[src/rtl/deserializer_pkg.sv]
// Shared types for the deserializer family (8-bit legacy block and deserializer_buf).
package deserializer_pkg;

  typedef enum logic [1:0] {
    INIT    = 2'd0,
    RECEIVE = 2'd1,
    STALL   = 2'd2
  } state_t;

endpackage

[src/rtl/deser_shift_unit.sv]
// Serial-in shift register with bit counter. Presents the word that would be
// formed if the current bit were accepted, plus a flag marking the last bit.
module deser_shift_unit #(
  parameter int WIDTH     = 8,
  parameter bit MSB_FIRST = 1'b1
) (
  input  logic             clock_100KHZ,
  input  logic             reset,
  input  logic             shift_en,
  input  logic             data_in,
  output logic [WIDTH-1:0] word,
  output logic [WIDTH-1:0] sh_q,
  output logic             last_bit
);

  localparam int CW = $clog2(WIDTH + 1);

  logic [WIDTH-1:0] sh;
  logic [CW-1:0]    cnt;

  // Word including the bit on data_in; this is what a completing edge delivers.
  generate
    if (MSB_FIRST) begin : g_msb
      assign word = {sh[WIDTH-2:0], data_in};
    end else begin : g_lsb
      assign word = {data_in, sh[WIDTH-1:1]};
    end
  endgenerate

  assign sh_q     = sh;
  assign last_bit = (cnt == CW'(WIDTH - 1));

  // Shift one bit per accepted strobe; counter wraps after the last bit.
  always_ff @(posedge clock_100KHZ or posedge reset) begin
    if (reset) begin
      sh  <= '0;
      cnt <= '0;
    end else if (shift_en) begin
      sh  <= word;
      cnt <= last_bit ? '0 : cnt + CW'(1);
    end
  end

endmodule

[src/rtl/deserializer_buf.sv]
// Double-buffered serial-to-parallel converter with data_ready/ack handshake.
//
//   state   | meaning
//   --------+-----------------------------------------------------------
//   INIT    | single cycle after reset, strobes dropped and flagged
//   RECEIVE | accepting bits into the shift unit
//   STALL   | complete word parked in sh, holding register still full
module deserializer_buf
  import deserializer_pkg::*;
#(
  parameter int WIDTH     = 8,
  parameter bit MSB_FIRST = 1'b1
) (
  input  logic             clock_100KHZ,
  input  logic             reset,
  input  logic             data_in,
  input  logic             write_in,
  input  logic             ack_in,
  output logic             status_out,
  output logic [WIDTH-1:0] data_out,
  output logic             data_ready,
  output logic             overrun_out
);

  state_t           state, state_next;
  logic             accept;
  logic             last_bit;
  logic             word_done;
  logic             load_direct;
  logic [WIDTH-1:0] word;
  logic [WIDTH-1:0] sh_q;

  assign accept      = write_in & status_out;
  assign word_done   = accept & last_bit;
  // The holding register takes the new word whenever it is free or being freed
  // on this same edge, which is what allows back-to-back words with no bubble.
  assign load_direct = word_done & (~data_ready | ack_in);

  deser_shift_unit #(
    .WIDTH     (WIDTH),
    .MSB_FIRST (MSB_FIRST)
  ) u_shift (
    .clock_100KHZ (clock_100KHZ),
    .reset        (reset),
    .shift_en     (accept),
    .data_in      (data_in),
    .word         (word),
    .sh_q         (sh_q),
    .last_bit     (last_bit)
  );

  // State register.
  always_ff @(posedge clock_100KHZ or posedge reset) begin
    if (reset) state <= INIT;
    else       state <= state_next;
  end

  // Next-state decode; status_out depends only on the registered state.
  always_comb begin
    state_next = state;
    status_out = 1'b0;
    case (state)
      INIT: begin
        state_next = RECEIVE;
      end
      RECEIVE: begin
        status_out = 1'b1;
        if (word_done && !load_direct) state_next = STALL;
      end
      STALL: begin
        if (ack_in) state_next = RECEIVE;
      end
      default: begin
        state_next = INIT;
      end
    endcase
  end

  // Holding register and handshake flag.
  always_ff @(posedge clock_100KHZ or posedge reset) begin
    if (reset) begin
      data_out   <= '0;
      data_ready <= 1'b0;
    end else if (load_direct) begin
      data_out   <= word;
      data_ready <= 1'b1;
    end else if (state == STALL && ack_in) begin
      data_out   <= sh_q;
    end else if (ack_in && data_ready) begin
      data_ready <= 1'b0;
    end
  end

  // One-cycle flag for a strobe that arrived while bits were not being taken.
  always_ff @(posedge clock_100KHZ or posedge reset) begin
    if (reset) overrun_out <= 1'b0;
    else       overrun_out <= write_in & ~status_out;
  end

endmodule

[config.mk]
export PLATFORM = asap7
export DESIGN_NAME = deserializer_buf
export DESIGN_NICKNAME = d
export VERILOG_FILES = /design/src/rtl/deserializer_pkg.sv /design/src/rtl/deser_shift_unit.sv /design/src/rtl/deserializer_buf.sv
export SDC_FILE = /design/constraint.sdc
export NUM_CORES = 1
export LEC_CHECK = 0
export ABC_AREA = 1
export BUFFER_PORTS_ARGS = -buffer_cell BUFx4_ASAP7_75t_R
export CAP_MARGIN = 10
export CORE_AREA = 1 1 10.6 10.8
export CORNER = TC
export DETAILED_ROUTE_END_ITERATION = 7
export DIE_AREA = 0 0 11.6 11.8
export PLACE_DENSITY = 0.51
export SLEW_MARGIN = 15
export SYNTH_ARGS = -nofsm -noshare
export SYNTH_HDL_FRONTEND = slang
export SYNTH_HIERARCHICAL = 1
export SYNTH_MINIMUM_KEEP_SIZE = 0
export SYNTH_SLANG_ARGS = --single-unit
export TNS_END_PERCENT = 10
[constraint.sdc]
# times in ps, capacitances in fF
create_clock -name clock_100KHZ -period 520 [get_ports clock_100KHZ]
set_input_delay 52 -clock clock_100KHZ [delete_from_list [all_inputs] [get_ports clock_100KHZ]]
set_output_delay 52 -clock clock_100KHZ [all_outputs]
set_load 2 [all_outputs]
After elaboration in Yosys (flattened, before gate mapping)
Cells that the tools add are included.
Operators by class
  add/sub/neg operators: 1
  equality and inequality tests: 6
  muxes and demuxes: 10
  bitwise logic cells: 7
  reductions and logical operators: 9
Operator list (count)
  8-bit 2-to-1 mux: 2
  2-bit inequality test (second input constant): 3
  2-bit one-hot mux with 3 select lines: 1
  4-bit by 1-bit adder with 4-bit output (second input constant): 1
  1-bit AND: 4
  4-bit by 3-bit equality test with 1-bit output (second input constant): 1
  1-bit 2-to-1 mux: 4
  2-bit 2-to-1 mux: 2
  4-bit 2-to-1 mux: 1
  2-bit AND reduction: 2
  2-bit nonzero test: 2
  1-bit logical AND: 3
  2-bit by 1-bit equality test with 1-bit output (second input constant): 1
  2-bit equality test (second input constant): 1
  2-bit zero test: 1
  1-bit inverter: 2
  1-bit zero test: 1
  1-bit OR: 1
Word-level totals
  register bits after elaboration: 24
  bits of input ports: 5
  word-level logic and storage cells: 39

Logic depth before layout (Yosys ltp)
Gate-level depths: netlist (run 1).
  depth in word-level cells: 9
  mapped depth: 7

Cells and area by module
Netlist (run 1), hierarchy kept.
By module, submodules not included
  deserializer_buf: times used 1, cells an instance 103, area each 13.632 µm²
  deser_shift_unit: times used 1, cells an instance 58, area each 8.821 µm²

Worst setup path before layout (run 1)
OpenSTA, ideal clock, no wires.
  path type: reg2reg
  start: reg u_shift.cnt[0]
  end: reg data_out[0]
  setup time: 23.9 ps
  arrival: 257.0 ps
  path slack: 239.2 ps
  cell stages (with the launch flop): 8
  clock period less this slack: 280.8 ps
  cells stage by stage: DFFASRHQNx1 > NOR2x1 > AND3x1 > INVx1 > NOR2x2 > AOI21x1 > NAND2x1 > NAND2x1
On the way
  longest elaborated chain between the ends: 4
  elaborated cells between the ends (all ways): 5
  those cells by class: 1 x eq/ne; 1 x mux; 2 x bitwise; 1 x reduce/logical
RTL lines
  from (decl): RTL line deser_shift_unit.sv:19  | logic [CW-1:0] cnt;
  from (signal assigned): RTL line deser_shift_unit.sv:40  | cnt <= last_bit ? '0 : cnt + CW'(1);
  4-bit by 3-bit equality test with 1-bit output (*): RTL line deser_shift_unit.sv:31  | assign last_bit = (cnt == CW'(WIDTH - 1));
  via last_bit: RTL line deserializer_buf.sv:27  | logic last_bit;
  1-bit AND (*): RTL line deserializer_buf.sv:34  | assign word_done = accept & last_bit;
  1-bit AND (*): RTL line deserializer_buf.sv:37  | assign load_direct = word_done & (~data_ready | ack_in);
  8-bit 2-to-1 mux / 2-bit nonzero test (equally long branches)
  to (signal assigned): RTL line deserializer_buf.sv:85  | data_out <= word;
  to (signal assigned): RTL line deserializer_buf.sv:88  | data_out <= sh_q;
  to (decl): RTL line deserializer_buf.sv:20  | output logic [WIDTH-1:0] data_out,
The timed path passes the listed nets; every way through them passes the cells marked *.
A chain may end at the register's enable or synchronous reset.

Final worst setup path (run 1)
  start: reg u_shift.cnt[0]
  end: reg data_out[1]
Same word-level chain as after synthesis.

==> impl_results.md, run 1 <==
- Number of nets with antenna violations after routing: 0
- Drt wl/cell: around 1.2 um
- Worst Clk Skew: 4.69 ps
- Crit. End Element: flip-flop
- Final setup viols: 0
- Global placement routability congestion: 0.525
- I/O pins: 16
- Setup TNS: 0 ps
- Die Area: 137 um^2
- # resized after CTS: 0
- GR Layer Usage M3: 0.0600
- Cell variety after synth: 23
- Htree depth: 1
- Pleak: 16.3 nW
- Cell area after layout: 25.9 um^2
- Clock sink count: 24
- GR peak layer: M2
- Area leader, netlist: DFFASRHQNx1
- DR DRC count: 0
- Max FO, Critical Path: 10
- Layout cell share with drive strength beyond 1: 0.169
- Final-report hold violation count: 0
- Yosys reg bits: 24
- GRT M4 Usage: 0.0119
- Post-layout net count: 196
- CP max-delay cell: DFFASRHQNx1
- Core area: 92.9 um^2
- Root Buffer: BUFx2
- Maxcap violations: 0
- Iteration-0 DRC Markers: 16
- GRT overflow: 0
- Max VDD drop: roughly 1600 uV
- Yosys top cell area share: 0.405
- Initial Utilization: 0.242
- Startpoint types: flip-flop
- Syn-to-layout area delta: 15.5%
- CP Class: flip-flop to flip-flop
- Footprint of the multi-input gates: 10.2 um^2
- Clock latency at the later pin of the worst-skew pair: 50 ps
- Die height: 11.8 um
- Mapped Cells: 161
- CTS tree: built
- Filler instances: 451
- Ant. Diodes: 0
- Tcrit/Tclk final: 0.584
- Detailed Place HPWL: between 200 and 300 um
- Crit-path cells: NOR2x1 > AND3x1 > INVx1 > NOR2x2 > AOI21x1 > NAND2x1 > NAND2x1
- HP Class: input port to flip-flop
- Total setup buffers inserted after CTS: 0
- Syn avg cell area: 0.139 um^2
- Area post-placement: 25.7 um^2
- Largest net degree at the start of global routing: 19
- Slew @ Worst Pin: 172 ps
- CP dominant cell by count: NAND2x1
- Final worst path period need: 304 ps
- DIE WIDTH: 11.6 um
- Register area share after synthesis: 0.405
- Register area: 9.10 um^2
- YS warnings: 33
- Number of global-route vias before repair: 1199
- Power Total: 0.251 mW
- First drt pass iteration count: 2
- Vias: approximately 1200
- RSZ-0062 raised after global routing: false
- Input/output buffers: 15
- Synth top area cells: DFFASRHQNx1, NAND3x1, NAND2x1
- Global Route M2 Usage: 0.0768
- Final Max Slew Viols: 0
- Hold_buf cts: 0
- Max Buffers Root-to-Sink: 2
- Vias per cell: 4.65
- Crit path arrival time: 336 ps
- Max incr delay on CP: slightly below 90 ps
- Final wirelength: 321 um
- WP data required: 552 ps
- Worst-path clk slew: between 40 and 50 ps
- Cell Rows: 36
- Synth Cell Area: 22.5 um^2
- CTS buffer count: 3
- GRT Overall Usage: 0.0319
- PwrDens: 9690 nW/um^2
- Rel. slew slack: 0.462
- F_max: 3.29 GHz
- First-pass GRT wire length: 560 um
- Outcome: finished clean
==> through the flow <==
step	setup slack [ps]	util	hold WS (ps)	std cells
floorplan	239	-	53.2	183
global placement	222	0.277	56.6	258
detailed placement	219	0.277	56.3	258
CTS	213	0.279	22.1	261
global route	196	0.279	21.0	261
finish	216	0.279	23.5	261
==> flip-flops by register name, indices dropped and copies added (netlist names) <==
register,count
overrun_out,1
state,2
u_shift/sh_q,8
data_out,8
u_shift/cnt,4
data_ready,1
==> worst max-delay path: cells and delay by family (launching register included) <==
| kind | cells | cell delay (ps) |
|---|---|---|
| flip-flops | 1 | 90 |
| AND/OR/NAND/NOR | 5 | 119 |
| AO/OA/AOI/OAI | 1 | 55 |
| buffers and inverters | 1 | 19 |
==> path summary, 6_finish.rpt <==
path                                               end  cells past startpoint  slack, ps                       start
min in group asynchronous   u_shift/cnt[2]$_DFFE_PP0P_                      2         24                       reset
setup reg to reg               data_out[1]$_DFFE_PP0P_                      7        216  u_shift/cnt[0]$_DFFE_PP0P_
hold reg to reg             u_shift/cnt[3]$_DFFE_PP0P_                      1         54  u_shift/cnt[3]$_DFFE_PP0P_
hold / removal             u_shift/sh_q[0]$_DFFE_PP0P_                      2         24                     data_in
max in group asynchronous      data_out[1]$_DFFE_PP0P_                      2        467                       reset
setup / recovery               data_out[1]$_DFFE_PP0P_                      7        216  u_shift/cnt[0]$_DFFE_PP0P_
==> kinds of logic after synthesis <==
logic type / Yosys count / synth area share
xor+xnor: 2 / 0.0156
other cells: 2 / 0.00390
flops: 24 / 0.405
buf+inv: 48 / 0.137
compound gates: 24 / 0.111
simple gates: 61 / 0.327
==> cells in the final DEF (no fill, tap or decap), types with 3 or more instances in the layout <==
master | netlist | layout
INVx1 | 32 | 32
NAND2x1 | 25 | 25
DFFASRHQNx1 | 24 | 24
TIEHIx1 | 2 | 24
NAND3x1 | 16 | 16
BUFx4 | 0 | 15
NOR2x1 | 11 | 11
OAI21x1 | 10 | 10
AO21x1 | 9 | 9
NOR2x2 | 4 | 4
BUFx2 | 9 | 3
==> cell type report <==
| type | instances | share of cell area |
|---|---|---|
| Multi-Input combinational cell | 87 | 0.393 |
| Clock buffer | 3 | 0.00843 |
| Tap cell | 72 | 0.0809 |
| Inverter | 36 | 0.0675 |
| Sequential cell | 24 | 0.351 |
| Timing Repair Buffer | 15 | 0.0590 |
| Tie cell | 24 | 0.0405 |
==> cell usage after synthesis <==
cell         instances
INVx1               32
NAND2x1             25
DFFASRHQNx1         24
NAND3x1             16
NOR2x1              11
OAI21x1             10
AO21x1               9
BUFx2                9
NOR2x2               4
AND3x1               2
AOI21x1              2
BUFx12f              2
INVx4                2
NAND3x2              2
OA21x2               2
TIEHIx1              2
AO21x2               1
BUFx6f               1
INVx3                1
INVx5                1
NOR3x2               1
XNOR2x1              1
XOR2x1               1
==> routing by layer <==
| metal | vias to the layer above | part of all wire | wire (um) |
|---|---|---|---|
| M7 | - | 0 | 0 |
| M6 | 0 | 0 | 0 |
| M5 | 0 | 0.019 | 6 |
| M4 | 12 | 0.050 | 16 |
| M3 | 26 | 0.47 | 152 |
| M2 | 673 | 0.45 | 146 |
| M1 | 503 | - | - |
==> report_power, final <==
part | internal [mW] | switching, mW | total (mW) | leakage [nW]
registers | 0.0842 | 0.0164 | 0.101 | 4.05
logic | 0.0533 | 0.0751 | 0.128 | 12.0
clock network | 0.00607 | 0.0161 | 0.0222 | 0.205
total | 0.144 | 0.108 | 0.251 | 16.3
Note: power is estimated with default switching activity, not from simulation.
==> run 2: changes to the inputs <==
- ABC_AREA: 1 -> 0
- CORE_AREA: 1 1 10.6 10.8 -> 1 1 10.4 10.6
- DIE_AREA: 0 0 11.6 11.8 -> 0 0 11.4 11.6
- PLACE_DENSITY: 0.51 -> 0.52
- clock period: 520 -> 276 ps (I/O delays scaled with it)
==> impl_results.md, run 2 <==
- Final-report hold violation count: 0 (unchanged)
- Max VDD drop: 3260 uV (+110%)
- Final wirelength: 337 um (+5.0%)
- CP Class: flip-flop to flip-flop
- Worst Clk Skew: 3.81 ps (-0.875 ps)
- Input/output buffers: 15 (unchanged)
- Switching pwr: 0.132 mW (+23%)
- Syn avg cell area: 0.154 um^2 (+10%)
- Max FO, Critical Path: 7 (-3)
- Worst-path clk slew: 38 ps (-3 ps)
- Final setup viols: 0 (unchanged)
- GRT overflow: 0 (unchanged)
- CTS tree: built
- Synth top area cells: DFFASRHQNx1, OA31x2, BUFx2
- Final worst path period need: 255 ps (-48.6 ps)
- First-pass GRT wire length: 577 um (+3.0%)
- Largest net degree at the start of global routing: 22 (+3)
- GRT Overall Usage: 0.0329 (+0.00103)
- M2 wire length: 152 um (+4.1%)
- Power Total: 0.391 mW (+56%)
- Startpoint types: flip-flop
- Die height: 11.6 um (-1.7%)
- Sw Ratio: 0.338 (-0.0901)
- Core area: 88.3 um^2 (-5.0%)
- Final Max Slew Viols: 0 (unchanged)
- F_max: 3.92 GHz (+19%)
- Crit path arrival time: 289 ps (-47 ps)
- Vias: 1274 (+4.9%)
- DIE WIDTH: 11.4 um (-1.7%)
- Clock sink count: 24 (unchanged)
- Flop-to-flop setup slack: 21 ps (-195 ps)
- I/O pins: 16 (unchanged)
- Filler instances: 418 (-7.3%)
- R2R Path End: data_out[7]$_DFFE_PP0P_
- Crit-path cells: INVx1 > AND3x1 > OA211x2 > AND3x2 > OA31x2
- Initial Utilization: 0.244 (+0.00258)
- Post-synth ARST share: 1.00 (unchanged)
- Synth Cell Area: 21.6 um^2 (-4.0%)
- Top-count cell post-synth: DFFASRHQNx1
- HP Class: input port to async pin
- Pleak: 16.2 nW (-0.66%)
- Slew @ Worst Pin: 109 ps (-63.2 ps)
- Util after Layout: 0.286 (+0.00636)
- Worst Reg-to-Reg Cells: 5 (-2)
- Post-layout net count: 177 (-9.7%)
- CTS buffer count: 3 (unchanged)
- Outcome: finished clean
- DR DRC count: 0 (unchanged)
- CP max-delay cell: DFFASRHQNx1
- M3 Wirelength: 163 um (+7.2%)
- Power share of the combinational group: 0.476 (-0.035)
- Rel. slew slack: 0.660 (+0.198)
- WP data required: 309 ps (-243 ps)
- Cell Rows: 35 (-2.8%)
- First drt pass iteration count: 4 (+2)
- Register area share after synthesis: 0.422 (+0.0167)
- Maxcap violations: 0 (unchanged)
- Pre-CTS setup slack: 11.7 ps (-207 ps)
- Yosys reg bits: 24 (unchanged)
- Mapped Cells: 140 (-13%)
- Max incr delay on CP: 73 ps (-17 ps)
- Clock latency at the later pin of the worst-skew pair: 48 ps (about the same)
- Layout cell share with drive strength beyond 1: 0.376 (+0.207)
- M4 wire length: 12 um (-25%)
- Max Buffers Root-to-Sink: 2 (unchanged)
- Most frequent cells after synthesis: DFFASRHQNx1, INVx1, OA31x2
- Drt wl/cell: 1.40 um (+14%)
- Number of global-route vias before repair: 1158 (-3.4%)
- Share of power burned in the clock network: 0.103 (+0.015)
- PwrDens: 15500 nW/um^2 (+60%)
- Int Pwr: 0.259 mW (+80%)
- Number of nets with antenna violations after routing: 0 (unchanged)
- Final worst slack: 20.8 ps (-195 ps)
- Ant. Diodes: 0 (unchanged)
- Vias per cell: 5.31 (+14%)
- Setup TNS: 0 ps (unchanged)
- Die Area: 132 um^2 (-3.4%)
- Tcrit/Tclk final: 0.925 (+0.340)
- Iteration-0 DRC Markers: 22 (+6)
- Detailed Place HPWL: 266 um (+5.2%)
- Cell variety after synth: 25 (+8.7%)
- Total setup buffers inserted after CTS: 0 (unchanged)
- Ys flop type: DFFASRHQNx1
- Htree depth: 1 (unchanged)
- YS warnings: 33 (unchanged)
- Yosys top cell area share: 0.422 (+0.0167)
- Worst R2R Start: u_shift/cnt[2]$_DFFE_PP0P_
- RSZ-0062 raised after global routing: false
- Area leader, netlist: DFFASRHQNx1
- Crit. End Element: flip-flop
- Most frequent cells in the layout: DFFASRHQNx1, TIEHIx1, INVx1
- Global placement routability congestion: 0.549 (+4.6%)
- Syn-to-layout area delta: 16.9%
- Sequential power share: 0.420 (+0.019)
- Root Buffer: BUFx2
==> run 2: cell types whose count changed after synthesis, moves of 10 or more <==
cell     change
OAI21x1     -10
NAND2x1     -17
INVx1       -11
OA31x2      +15
NAND3x1     -16
==> run 2: worst max path at each step <==
stage	startpoint	to	cells past startpoint
global placement	u_shift/cnt[2]$_DFFE_PP0P_	data_out[5]$_DFFE_PP0P_	5
global route	u_shift/cnt[2]$_DFFE_PP0P_	data_out[7]$_DFFE_PP0P_	5
CTS	u_shift/cnt[2]$_DFFE_PP0P_	data_out[7]$_DFFE_PP0P_	5
detailed placement	u_shift/cnt[2]$_DFFE_PP0P_	data_out[7]$_DFFE_PP0P_	5
floorplan	state[0]$_DFFE_PP0P_	u_shift/cnt[2]$_DFFE_PP0P_	6
finish	u_shift/cnt[2]$_DFFE_PP0P_	data_out[7]$_DFFE_PP0P_	5
==> run 2: what timing repair did <==
item / CTS / global route
endpoints found under the setup margin: 0 / 5
endpoints found under the hold margin: 2 / 1
hold buffers: 2 / 1
gates resized for setup: 0 / 1
==> run 2: critical path, delay by kind of cell, from the launching register on <==
family	cells	cell delay, ps
AOI/OAI and AO/OA	2	68
DFF	1	73
and+or+nand+nor	2	78
buffers and inverters	1	21
==> run 2: layer usage <==
layer | share of wire | GRT usage
M7 | 0 | 0
M6 | 0 | 0
M5 | 0.027 | 0.0103
M4 | 0.036 | 0.00857
M3 | 0.48 | 0.0633
M2 | 0.45 | 0.0784
==> run 2: power by group through the flow <==
stage          clock network, mW  logic, mW  registers, mW
3_3_place_gp                   0      0.186          0.168
4_1_cts                   0.0418      0.188          0.165
3_5_place_dp                   0      0.186          0.169
2_1_floorplan                  0      0.151          0.168
5_1_grt                   0.0451      0.197          0.166
6_report                  0.0404      0.186          0.164
==> run 2: cells by family after synthesis <==
kind of cell           Yosys count  synth area share
buffers and inverters           43             0.136
AND/OR/NAND/NOR                 36             0.168
AO/OA/AOI/OAI                   33             0.254
flip-flops                      24             0.422
XOR/XNOR                         2            0.0162
other                            2           0.00406
==> run 2: final cells by class <==
class / instances / area [um^2] / share of cell area
inverters: 25 / 1.15 / 0.0457
flip-flops and latches: 24 / 9.10 / 0.361
tie cells: 24 / 1.05 / 0.0416
repair buffers: 23 / 2.19 / 0.0868
multi-input cells: 71 / 9.46 / 0.375
well taps: 70 / 2.04 / 0.0810
clock buffers: 3 / 0.219 / 0.00868
==> run 2: stage by stage <==
stage          instances  cell area [um^2]  hold WS [ps]
6_report             240              25.2         0.972
4_1_cts              239              25.1          1.87
3_3_place_gp         234              24.8          54.3
5_1_grt              240              25.2          3.00
2_1_floorplan        162              22.5          30.5
3_5_place_dp         234              24.8          54.9
==> run 3: changes to the inputs <==
- CORE_AREA: 1 1 10.4 10.6 -> 1 1 7.7 14.5
- DIE_AREA: 0 0 11.4 11.6 -> 0 0 8.7 15.5
==> impl_results.md, run 3 (synthesis gave the netlist of run 2 again) <==
- Vias per cell: 4.75 (-11%)
- Cell Rows: 49 (+40%)
- Pleak: 16.9 nW (+4.5%)
- GRT overflow: 0 (unchanged)
- M4 wire length: 10 um (-17%)
- Global placement routability congestion: 0.484 (-12%)
- Drt wl/cell: 1.37 um (-2.3%)
- Core area: 87.9 um^2 (-0.46%)
- Final worst path period need: 262 ps (+7.07 ps)
- WP data required: 314 ps (+5 ps)
- Worst R2R Start: u_shift/cnt[2]$_DFFE_PP0P_
- Hold Path Sink: overrun_out$_DFF_PP0_
- GRT Overall Usage: 0.0358 (+0.00290)
- M2 wire length: 123 um (-19%)
- CP Class: flip-flop to flip-flop
- Die height: 15.5 um (+34%)
- Max Buffers Root-to-Sink: 2 (unchanged)
- Clock sink count: 24 (unchanged)
- Max Used Layer: M5
- Clock latency at the later pin of the worst-skew pair: 54 ps (+6 ps)
- Setup TNS: 0 ps (unchanged)
- F_max: 3.81 GHz (-2.7%)
- Vias: 1291 (+1.3%)
- Largest net degree at the start of global routing: 22 (unchanged)
- CTS buffer count: 3 (unchanged)
- Final setup viols: 0 (unchanged)
- Outcome: finished clean
- Root Buffer: BUFx4
- Post-layout net count: 180 (+1.7%)
- Ant. Diodes: 0 (unchanged)
- Worst Reg-to-Reg Cells: 5 (unchanged)
- Max FO, Critical Path: 7 (unchanged)
- First drt pass iteration count: 2 (-2)
- RSZ-0062 raised after global routing: false
- Maxcap violations: 0 (unchanged)
- PwrDens: 15900 nW/um^2 (+2.3%)
- Input/output buffers: 15 (unchanged)
- Final wirelength: 373 um (+11%)
- Register area: 9.10 um^2 (unchanged)
- Final-report hold violation count: 0 (unchanged)
- Crit path arrival time: 300 ps (+12 ps)
- DR DRC count: 0 (unchanged)
- Tcrit/Tclk final: 0.950 (+0.0256)
- R2R Path End: data_out[5]$_DFFE_PP0P_
- Most frequent cells in the layout: DFFASRHQNx1, TIEHIx1, INVx1
- Crit. End Element: flip-flop
- Htree depth: 1 (unchanged)
- Footprint of the multi-input gates: 9.45 um^2 (-0.15%)
- Number of nets with antenna violations after routing: 0 (unchanged)
- Iteration-0 DRC Markers: 22 (unchanged)
- Detailed Place HPWL: 305 um (+14%)
- Startpoint types: flip-flop
- HP Class: input port to flip-flop
- WHS Path Cells: 3
- Layout cell share with drive strength beyond 1: 0.385 (+0.00859)
- Syn-to-layout area delta: 23.0%
- # resized after CTS: 0 (unchanged)
- DIE WIDTH: 8.70 um (-24%)
- Worst-path clk slew: 25 ps (-13 ps)
- Fin Hold WS: 15.1 ps (+14.2 ps)
- Die Area: 135 um^2 (+2.0%)
- I/O pins: 16 (unchanged)
- CTS tree: built
- Number of global-route vias before repair: 1303 (+13%)
- Slew @ Worst Pin: 104 ps (-5.27 ps)
- Flop-to-flop setup slack: 14 ps (-7 ps)
- M3 Wirelength: 223 um (+37%)
- Worst Clk Skew: 2.77 ps (-1.05 ps)
- Final Max Slew Viols: 0 (unchanged)
- First-pass GRT wire length: 613 um (+6.2%)
- Filler instances: 435 (+4.1%)
- Initial Utilization: 0.245 (+0.00113)
- Rel. slew slack: 0.676 (+0.0165)
- Hold Crit Start: write_in
- Max VDD drop: 2240 uV (-31%)
-- run 3: area by class of cell --
type | instances | area share
multi-input cells | 71 | 0.356
repair buffers | 26 | 0.0918
inverters | 25 | 0.0434
well taps | 98 | 0.108
tie cells | 24 | 0.0396
flip-flops and latches | 24 | 0.343
clock buffers | 4 | 0.0181
-- run 3: critical path, cell delays in order, from the launching register on --
cell         delay [ps]
DFFASRHQNx1          70
INVx1                21
AND3x1               30
OA211x2              30
AND3x1               51
OA31x2               44
-- run 3: metal layers --
| metal | track usage | vias to the layer above |
|---|---|---|
| M7 | 0 | - |
| M5 | 0.0193 | 0 |
| M2 | 0.0600 | 733 |
| M6 | 0 | 0 |
| M1 | - | 514 |
| M4 | 0.00698 | 13 |
| M3 | 0.0853 | 31 |
-- run 3: timing repair --
item                                   4_1_cts  5_1_grt
hold buffers                                 4        0
endpoints found under the hold margin        5        0
setup buffers                                0        0
-- run 3: worst max path at each step --
stage,start,slack [ps],depth (start not counted),end
finish,u_shift/cnt[2]$_DFFE_PP0P_,14,5,data_out[5]$_DFFE_PP0P_
global route,u_shift/cnt[2]$_DFFE_PP0P_,6,5,data_out[5]$_DFFE_PP0P_
CTS,u_shift/cnt[2]$_DFFE_PP0P_,12,5,data_out[5]$_DFFE_PP0P_
detailed placement,u_shift/cnt[2]$_DFFE_PP0P_,15,5,data_out[4]$_DFFE_PP0P_
global placement,u_shift/cnt[2]$_DFFE_PP0P_,18,5,data_out[4]$_DFFE_PP0P_
floorplan,state[0]$_DFFE_PP0P_,23,6,u_shift/cnt[2]$_DFFE_PP0P_
-- run 3: stage by stage --
stage / power, mW / std cells / setup WS, ps / utilization / cell area (um^2)
floorplan: 0.320 / 162 / 23.5 / - / 22.5
global placement: 0.361 / 264 / 17.8 / 0.293 / 25.7
detailed placement: 0.362 / 264 / 14.7 / 0.293 / 25.7
CTS: 0.426 / 272 / 11.8 / 0.302 / 26.5
global route: 0.437 / 272 / 5.61 / 0.302 / 26.5
finish: 0.421 / 272 / 13.7 / 0.302 / 26.5
-- run 3: where the power goes --
| group | switching [mW] | internal [mW] |
|---|---|---|
| combinational | 0.0876 | 0.107 |
| clock | 0.0312 | 0.0319 |
| sequential | 0.0176 | 0.145 |
